==> config.mk <==
export PLATFORM = ihp-sg13g2
export DESIGN_NAME = ssp_byte_link_flat
export DESIGN_NICKNAME = d
export VERILOG_FILES = /design/src/rtl/ssp_byte_link_if.sv /design/src/rtl/ssp_byte_link.sv /design/src/flat_wrapper.sv
export SDC_FILE = /design/constraint.sdc
export NUM_CORES = 1
export LEC_CHECK = 0
export BUFFER_PORTS_ARGS = -buffer_cell sg13g2_buf_4
export CAP_MARGIN = 15
export CORE_UTILIZATION = 35
export CTS_CLUSTER_DIAMETER = 30
export DETAILED_ROUTE_END_ITERATION = 7
export PLACE_DENSITY = 0.59
export SLEW_MARGIN = 20
export SYNTH_ARGS = -nofsm -noshare
export SYNTH_HDL_FRONTEND = slang
export SYNTH_SLANG_ARGS = --single-unit
==> constraint.sdc <==
create_clock -name ck_1356meg -period 1.4 [get_ports ck_1356meg]
set_input_delay 0.07 -clock ck_1356meg [delete_from_list [all_inputs] [get_ports ck_1356meg]]
set_output_delay 0.07 -clock ck_1356meg [all_outputs]
set_load 0.02 [all_outputs]
==> src/rtl/ssp_byte_link_if.sv <==
// ssp_byte_link_if: fabric-side byte stream bundle for ssp_byte_link.
//   tx_data  [7:0]  byte to send
//   tx_valid        push request
//   tx_ready        high while the transmit FIFO is not full
//   rx_data  [7:0]  last complete received byte
//   rx_valid        one-cycle strobe for a new rx_data
// master = fabric (mode/demod logic), slave = the link.
interface ssp_byte_link_if;
  logic [7:0] tx_data;
  logic       tx_valid;
  logic       tx_ready;
  logic [7:0] rx_data;
  logic       rx_valid;

  modport master (output tx_data, tx_valid, input tx_ready, rx_data, rx_valid);
  modport slave  (input tx_data, tx_valid, output tx_ready, rx_data, rx_valid);
endinterface

==> src/rtl/ssp_byte_link.sv <==
// ssp_byte_link: byte-oriented SSP link to the ARM SSP peripheral.
// Bytes pushed into a small transmit FIFO are serialised MSB-first on ssp_din
// with a generated ssp_clk and a one-bit-period ssp_frame pulse. ssp_dout is
// deserialised into receive bytes while a word is shifting.
// Ports:
//   ck_1356meg  13.56 MHz clock (only clock)
//   nrst        asynchronous active-low reset
//   enable      link enable; low holds all SSP outputs at 0
//   link        fabric byte stream (ssp_byte_link_if.slave)
//   ssp_clk     SSP bit clock to the ARM
//   ssp_frame   frame sync, high during the first bit of each word
//   ssp_din     serial data to the ARM
//   ssp_dout    serial data from the ARM
// Parameters: DIV (ck cycles per ssp_clk half-period, 1..255),
//             FIFO_DEPTH (power of two, >= 2).
// Build option: define SSP_RX_EN to compile in the receive path; otherwise
// rx_data/rx_valid are tied low and ssp_dout is ignored.
module ssp_byte_link #(
  parameter int unsigned DIV        = 4,
  parameter int unsigned FIFO_DEPTH = 4
) (
  input  logic           ck_1356meg,
  input  logic           nrst,
  input  logic           enable,
  ssp_byte_link_if.slave link,
  output logic           ssp_clk,
  output logic           ssp_frame,
  output logic           ssp_din,
  input  logic           ssp_dout
);

  localparam int unsigned AW       = $clog2(FIFO_DEPTH);
  localparam logic [7:0]  DIV_LAST = 8'(DIV - 1);

  typedef enum logic [1:0] {ST_OFF, ST_IDLE, ST_SHIFT} state_t;

  state_t      state, state_d;
  logic [7:0]  cnt;
  logic [7:0]  mem [FIFO_DEPTH];
  logic [AW:0] wr_ptr, rd_ptr;
  logic [7:0]  head;
  logic [6:0]  shifter;
  logic [2:0]  idx;
  logic        wrap, fall, rise, empty, full, push, pop;

  assign wrap  = enable && (cnt == DIV_LAST);
  assign fall  = wrap & ssp_clk;
  assign rise  = wrap & ~ssp_clk;
  assign empty = (wr_ptr == rd_ptr);
  assign full  = (wr_ptr[AW] != rd_ptr[AW]) && (wr_ptr[AW-1:0] == rd_ptr[AW-1:0]);
  assign head  = mem[rd_ptr[AW-1:0]];

  assign link.tx_ready = ~full;
  assign push          = link.tx_valid & ~full;

  // empty is taken from the pointers before this cycle's push, so a byte
  // pushed on a fall-event cycle waits for the following fall event.
  always_comb begin
    state_d = state;
    pop     = 1'b0;
    if (!enable) begin
      state_d = ST_OFF;
    end else begin
      case (state)
        ST_OFF:  state_d = ST_IDLE;
        ST_IDLE: begin
          if (fall && !empty) begin
            pop     = 1'b1;
            state_d = ST_SHIFT;
          end
        end
        ST_SHIFT: begin
          if (fall && idx == 3'd0) begin
            if (!empty) pop = 1'b1;
            else        state_d = ST_IDLE;
          end
        end
        default: state_d = ST_OFF;
      endcase
    end
  end

  always_ff @(posedge ck_1356meg or negedge nrst) begin
    if (!nrst) state <= ST_OFF;
    else       state <= state_d;
  end

  always_ff @(posedge ck_1356meg) begin
    if (push) mem[wr_ptr[AW-1:0]] <= link.tx_data;
  end

  always_ff @(posedge ck_1356meg or negedge nrst) begin
    if (!nrst) begin
      cnt       <= '0;
      ssp_clk   <= 1'b0;
      ssp_din   <= 1'b0;
      ssp_frame <= 1'b0;
      shifter   <= '0;
      idx       <= '0;
      wr_ptr    <= '0;
      rd_ptr    <= '0;
    end else begin
      if (push) wr_ptr <= wr_ptr + 1'b1;
      if (pop)  rd_ptr <= rd_ptr + 1'b1;
      if (!enable) begin
        cnt       <= '0;
        ssp_clk   <= 1'b0;
        ssp_din   <= 1'b0;
        ssp_frame <= 1'b0;
        idx       <= '0;
      end else begin
        cnt <= wrap ? '0 : cnt + 8'd1;
        if (wrap) ssp_clk <= ~ssp_clk;
        // Bit 7 goes straight to ssp_din on load; only bits 6..0 are kept.
        if (pop) begin
          shifter   <= head[6:0];
          idx       <= 3'd7;
          ssp_din   <= head[7];
          ssp_frame <= 1'b1;
        end else if (fall && state == ST_SHIFT) begin
          ssp_frame <= 1'b0;
          if (idx != 3'd0) begin
            idx     <= idx - 3'd1;
            ssp_din <= shifter[idx - 3'd1];
          end else begin
            ssp_din <= 1'b0;
          end
        end
      end
    end
  end

`ifdef SSP_RX_EN
  logic [6:0] rx_sh;

  // rise already requires enable, so an aborted word never strobes rx_valid.
  always_ff @(posedge ck_1356meg or negedge nrst) begin
    if (!nrst) begin
      rx_sh         <= '0;
      link.rx_data  <= '0;
      link.rx_valid <= 1'b0;
    end else begin
      link.rx_valid <= 1'b0;
      if (state == ST_SHIFT && rise) begin
        rx_sh <= {rx_sh[5:0], ssp_dout};
        if (idx == 3'd0) begin
          link.rx_data  <= {rx_sh, ssp_dout};
          link.rx_valid <= 1'b1;
        end
      end
    end
  end
`else
  logic unused_dout;
  assign unused_dout   = ssp_dout;
  assign link.rx_data  = '0;
  assign link.rx_valid = 1'b0;
`endif

endmodule

==> src/flat_wrapper.sv <==
// flat-port wrapper written by rule: the top's interface ports become plain ports
module ssp_byte_link_flat 
#(
  parameter int unsigned DIV        = 4,
  parameter int unsigned FIFO_DEPTH = 4
)
  (ck_1356meg, nrst, enable, ssp_clk, ssp_frame, ssp_din, ssp_dout, link_tx_data, link_tx_valid, link_tx_ready, link_rx_data, link_rx_valid);
  ssp_byte_link_if link_i ();
  input  logic ck_1356meg;
  input  logic nrst;
  input  logic enable;
  output logic ssp_clk;
  output logic ssp_frame;
  output logic ssp_din;
  input  logic ssp_dout;
  input wire logic [$bits(link_i.tx_data)-1:0] link_tx_data;
  input wire logic [$bits(link_i.tx_valid)-1:0] link_tx_valid;
  output wire logic [$bits(link_i.tx_ready)-1:0] link_tx_ready;
  output wire logic [$bits(link_i.rx_data)-1:0] link_rx_data;
  output wire logic [$bits(link_i.rx_valid)-1:0] link_rx_valid;
  assign link_i.tx_data = link_tx_data;
  assign link_i.tx_valid = link_tx_valid;
  assign link_tx_ready = link_i.tx_ready;
  assign link_rx_data = link_i.rx_data;
  assign link_rx_valid = link_i.rx_valid;
  ssp_byte_link #(.DIV(DIV), .FIFO_DEPTH(FIFO_DEPTH)) u_core (.ck_1356meg(ck_1356meg), .nrst(nrst), .enable(enable), .link(link_i), .ssp_clk(ssp_clk), .ssp_frame(ssp_frame), .ssp_din(ssp_din), .ssp_dout(ssp_dout));
endmodule
==> flow_summary.ini, run 1 <==
[global_routing]
use_metal2 = 0.0994
use_metal4 = 0
overflow = 0
track_usage = 0.0430
metal3_usage = 0.0750
gr-max-usage-layer = Metal2
grt_max_degree = 17
grt_antenna_before_repair = 0
grt_pass1_vias = 1922
grt_pass1_wl_um = 11700

[pwr]
sw_frac_of_total = 0.172
p_seq_frac = 0.600
intPower_w = 0.00450
p_leak_nw = 540
powerDensity_mw_per_mm2 = 866
clkPwrFrac = 0.246
ir_worst_vdd_v = 0.00595
combPwrFrac = 0.155
switchingPower_w = 0.000932

[place]
dp_hpwl_um = 5260
gp_congestion = 0.455
port_buffers = 15

[layout]
drive_gt1_frac = 0.131
num-nets-final = 318
fin_util = 0.439
diodes = 0
fillerInstances = 834
syn_to_final_growth_pct = 19.7

[flow_run]
max-cap-violations = 0

[die]
num_rows = 31
dieHeight_um = 157
tapcell.inserted = 0
start_util = 0.367
core_region_area_mm2 = 0.0143
die_x_um = 157
die-area_mm2 = 0.0248
io-pin-count = 26

[synthesis]
yosysWarnings = 1
ys_seq_area_frac = 0.570
synth_area_mm2 = 0.00524
ys_types = 33
synth_ff_type = dfrbpq_1
synth-seq-cells = 61
syn_area_per_cell_um2 = 23.5
netlist_instances = 223

[sta]
setup_viol = 0
tns_ps = 0
period_needed_ps = 1260
drv_fanout = 1
tightest_slew_ps = 408
finalClockSkew_ps = 5.43
max_slew_margin = 0.837
hold_viol = 0
final_max_slew_viol_count = 0
period_share = 0.899
rsz0062_at_grt = false
fmax_mhz = 795

[drt]
drc = 0
num_vias = 1707
antenna_left = 0
drt_first_iter_violations = 39
drt-pass1-iter-count = 4
routed_wirelength_um = 7140
wl_per_cell_um = 23.3
via_per_inst = 5.58

[cts]
clock_latency_ps = 330
cts_root_buf = buf_4
cts.sinks = 61
tritoncts = done
clockBufferDepth = 2
cts_buffers = 17
clkTransAtPathRegs_ps = 30
htreeDepth = 4

[setup_path]
crit_fanout = 6
start_kind = flop
cp.arrival_ps = 1470
crit_type = reg2reg
critPathRequiredTime_ps = 1610
cp-end-kind = flop

[run_status]
outcome = complete, but fails checks
violations = max-fanout violations

[min_path]
hold_class = reg2reg
## power groups by stage
stage                     sequential (W)  combinational (W)  clock, W
after global placement           0.00328           0.000801         0
after global routing             0.00330           0.000929   0.00145
final                            0.00326           0.000839   0.00134
after detailed placement         0.00329           0.000813         0
after floorplan                  0.00323           0.000647         0
after CTS                        0.00327           0.000842   0.00137
## layout make-up
cell class	instances	area (um2)	share of cell area
timing repair buffer	43	555	0.0885
sequential	61	2990	0.476
tie	41	298	0.0474
multi-input combinational	136	2000	0.318
inverter	5	27.2	0.00434
clock inverter	3	16.3	0.00260
clock buffer	17	392	0.0625
## final timing paths
path	from	endpoint	slack [ps]	cells past startpoint
worst max-delay path	u_core.cnt[5]	u_core.ssp_din	140	6
worst min-delay path	u_core.rd_ptr[2]	u_core.rd_ptr[2]	290	1
worst max register to register	u_core.cnt[5]	u_core.ssp_din	140	6
worst min register to register	u_core.rd_ptr[2]	u_core.rd_ptr[2]	290	1
max in group asynchronous	nrst	u_core.rd_ptr[0]	780	3
min in group asynchronous	nrst	u_core.state[0]	330	2
## worst max-delay path: stages (launching register included)
cell and delay (ps):
dfrbpq_1 210, nor4_2 190, and4_1 260, nand3_1 110, buf_1 150, and2_1 100
a21o_1 110
## stage by stage
step,instance area (um2),cells,power [W],setup WS (ps),hold slack [ps]
final,6270,306,0.00543,141,286
after global routing,6270,306,0.00568,4.43,294
after CTS,6250,305,0.00548,30.1,291
after detailed placement,5660,274,0.00410,48.1,272
after global placement,5660,274,0.00408,82.0,277
after floorplan,5520,262,0.00388,158,167
## cell usage in the layout (no fill, tap or decap), drive strengths merged, types with 5 or more instances in the layout
master | netlist | final
dfrbpq | 61 | 61
buf | 19 | 49
mux2 | 43 | 43
tiehi | 1 | 32
nor2 | 17 | 17
xnor2 | 12 | 12
dlygate4sd3 | 0 | 11
nand2 | 9 | 9
mux4 | 9 | 9
tielo | 1 | 9
inv | 5 | 8
nand3 | 7 | 7
nand4 | 6 | 6
xor2 | 5 | 5
## sequential cells by signal (all words and copies together), names as in the netlist
name / cells
u_core.ssp_frame: 1
u_core.mem: 32
u_core.cnt: 8
u_core.ssp_clk: 1
u_core.idx: 3
u_core.rd_ptr: 3
u_core.state: 2
u_core.shifter: 7
u_core.ssp_din: 1
u_core.wr_ptr: 3
## synthesized netlist by cell type, types with 2 or more instances
master	instances	area, um2
dfrbpq_1	61	2990
mux2_1	43	780
nor2_1	16	116
xnor2_1	12	174
buf_1	11	79.8
mux4_1	9	343
nand2_1	9	65.3
nand3_1	7	63.5
nand4_1	6	65.3
inv_1	5	27.2
xor2_1	5	72.6
buf_2	4	36.3
o21ai_1	4	36.3
and2_1	3	27.2
nor3_1	3	27.2
a21o_1	2	25.4
a21oi_1	2	18.1
a22oi_1	2	21.7
and4_1	2	29.0
buf_4	2	29.0
nand2b_1	2	18.1
nor2b_1	2	18.1
## per-layer routing
layer   up-vias  wire length [um]
Metal1      961                 -
Metal2      736              3770
Metal3       10              3320
Metal4        0                48
Metal5        -                 0
## logic make-up after synthesis
group	share of synthesized area
and+or+nand+nor	0.100
DFF	0.570
muxes	0.214
xor gates and xnor gates	0.0471
AOI/OAI and AO/OA	0.0194
other	0.00277
buffers and inverters	0.0461
## repair_timing
item / CTS / global route
hold buffers: 11 / 0
gates resized for setup: 0 / 1
setup buffers: 0 / 1
endpoints found under the setup margin: 0 / 16
hold endpoints to repair: 43 / 0
No activity file was read; power rests on OpenSTA's default activity.
==> run 2, diff against run 1 <==
Settings changed: ABC_AREA set to 1, CAP_MARGIN 15 to unset, SETUP_SLACK_MARGIN set to 0.15.
==> run 2 against run 1 <==
Net effect: the run still ends with max-fanout violations unresolved; sequential cell count unchanged; count of clock-buffer cells in the layout is the same; sequential share of layout area shrank 2.5 points; worst setup slack gained 76 ps; worst hold slack got worse by 9.3 ps; utilization rose by 0.55 points; critical path type unchanged; highest routed layer unchanged.
==> flow_summary.ini, run 2 <==
[run_status]
outcome = complete, but fails checks
violations = max-fanout violations

[pwr]
ir_worst_vdd_v = 0.00746
p_leak_nw = 553
powerDensity_mw_per_mm2 = 830

[cts]
clkTransAtPathRegs_ps = 30
clockBufferDepth = 2
cts_buffers = 17
cts.sinks = 61
cts_root_buf = buf_4
clock_latency_ps = 330
tritoncts = done
htreeDepth = 4

[global_routing]
overflow = 0
track_usage = 0.0457
grt_antenna_before_repair = 0
grt_pass1_vias = 2360
grt_pass1_wl_um = 13400
grt_max_degree = 17

[setup_path]
critPathBufInv = 2
crit_fanout = 5
crit_type = reg2reg
cp-end-kind = flop
cp_slowest_cell = dfrbpq_1
start_kind = flop
max_stage_delay_ps = 220
path_cells = nor2_2 -> nand2_2 -> o21ai_1 -> buf_1 -> nand3_1 -> buf_2 -> a21oi_1 -> nand2_1 -> nand2_1
path_delay_family = simple AND/OR/NAND/NOR gates
cp_common_cell = nand2_1
critPathRequiredTime_ps = 1610
cp.arrival_ps = 1390

[sta]
finalClockSkew_ps = 5.95
hold_viol = 0
final_max_slew_viol_count = 0
period_share = 0.845
period_needed_ps = 1180
setup_viol = 0
tightest_slew_ps = 211
fmax_mhz = 845
rsz0062_at_grt = false
tns_ps = 0
max_slew_margin = 0.916
drv_fanout = 1

[layout]
num-nets-final = 457
final_common_cell = nand2_1
largest_register_ffs = 32
fin_area_mm2 = 0.00663
syn_to_final_growth_pct = 23.8
diodes = 0
final_cell_mix = 67 x nand2_1, 57 x dfrbpq_1, 43 x o21ai_1
final_cells = 445
multiInputGateArea_mm2 = 0.00197
ff_latch_area_mm2 = 0.00300
fillerInstances = 907
drive_gt1_frac = 0.144

[die]
tapcell.inserted = 0
num_rows = 32
io-pin-count = 26
die_x_um = 159
start_util = 0.359
die-area_mm2 = 0.0252
core_region_area_mm2 = 0.0149
dieHeight_um = 159

[place]
port_buffers = 15
gp_congestion = 0.454
dp_cells = 389
post_dp_cell_area_mm2 = 0.00583
dp_hpwl_um = 5920

[flow_run]
max-cap-violations = 0

[drt]
drt-pass1-iter-count = 4
antenna_left = 0
drt_first_iter_violations = 95
num_vias = 2390
wl_per_cell_um = 18.6
routed_wirelength_um = 8270
via_per_inst = 5.37
drc = 0

[min_path]
hold_class = reg2reg

[synthesis]
netlist_top_cells_count = 67 x nand2_1, 61 x dfrbpq_1, 43 x o21ai_1
ys_types = 28
synth-xor-area-share = 0.0244
synth_comb_area_leader = simple AND/OR/NAND/NOR gates
netlist_instances = 336
yosysMostFrequentCell = nand2_1
synth_ff_type = dfrbpq_1
yosysWarnings = 1
synth_top_cell_area_share = 0.558
yosysTopAreaCell = dfrbpq_1
synth_area_mm2 = 0.00536
yosys.area_share.simple = 0.211
synthTopCellsByArea = dfrbpq_1 56%, nand2_1 9.1%, o21ai_1 7.3%
synth_mux_area_frac = 0
synth-seq-cells = 61
synth_compound_area_frac = 0.132
ys_seq_area_frac = 0.558
syn_area_per_cell_um2 = 16.0
## run 2: cell count changes after synthesis, moves of 9 or more
cell     previous run  this run
a21oi_1             2        21
inv_1               5        33
mux2_1             43         0
mux4_1              9         0
nand2_1             9        67
nor2_1             16        28
o21ai_1             4        43
## run 2: worst paths after layout
check | cells after the start | from | to | slack (ps)
setup / recovery | 9 | u_core.idx[1] | u_core.ssp_din | 220
hold / removal | 1 | u_core.rd_ptr[2] | u_core.rd_ptr[2] | 280
min in group asynchronous | 2 | nrst | u_core.cnt[0] | 330
setup reg to reg | 9 | u_core.idx[1] | u_core.ssp_din | 220
max in group asynchronous | 3 | nrst | u_core.shifter[2] | 800
hold reg to reg | 1 | u_core.rd_ptr[2] | u_core.rd_ptr[2] | 280
## run 2: cell type report
type | count | area share
inverter | 35 | 0.0304
tie | 41 | 0.0449
multi-input combinational | 220 | 0.297
clock inverter | 3 | 0.00246
sequential | 61 | 0.452
clock buffer | 17 | 0.0591
timing repair buffer | 68 | 0.114
## run 2: cell families after synthesis
group                     Yosys count
other                               2
buffers and inverters              53
DFF                                61
AOI/OAI and AO/OA                  73
and+or+nand+nor                   138
xor gates and xnor gates            9
## run 2: metal layers
layer	wire, um	share of wire	vias up	global-route usage
Metal1	-	-	1309	-
Metal2	4480	0.54	1050	0.111
Metal3	3650	0.44	31	0.0756
Metal4	143	0.017	0	0
Metal5	0	0	-	0
## run 2: what timing repair did
action,CTS,global route
hold buffers,11,0
pin swaps,0,10
endpoints found under the setup margin,4,32
gates resized for setup,0,9
setup buffers,2,23
endpoints found under the hold margin,44,0
## run 2: report_power, final
group          switching, W  internal [W]
sequential         0.000173       0.00306
combinational      0.000489      0.000429
clock              0.000487      0.000865
total               0.00115       0.00435
## run 2: metrics by stage
stage	power, W	hold WS, ps	setup slack [ps]	util
after floorplan	0.00385	163	298	-
after global placement	0.00406	262	203	0.391
after detailed placement	0.00408	264	171	0.391
after CTS	0.00548	281	197	0.431
after global routing	0.00579	300	119	0.445
final	0.00550	277	217	0.445
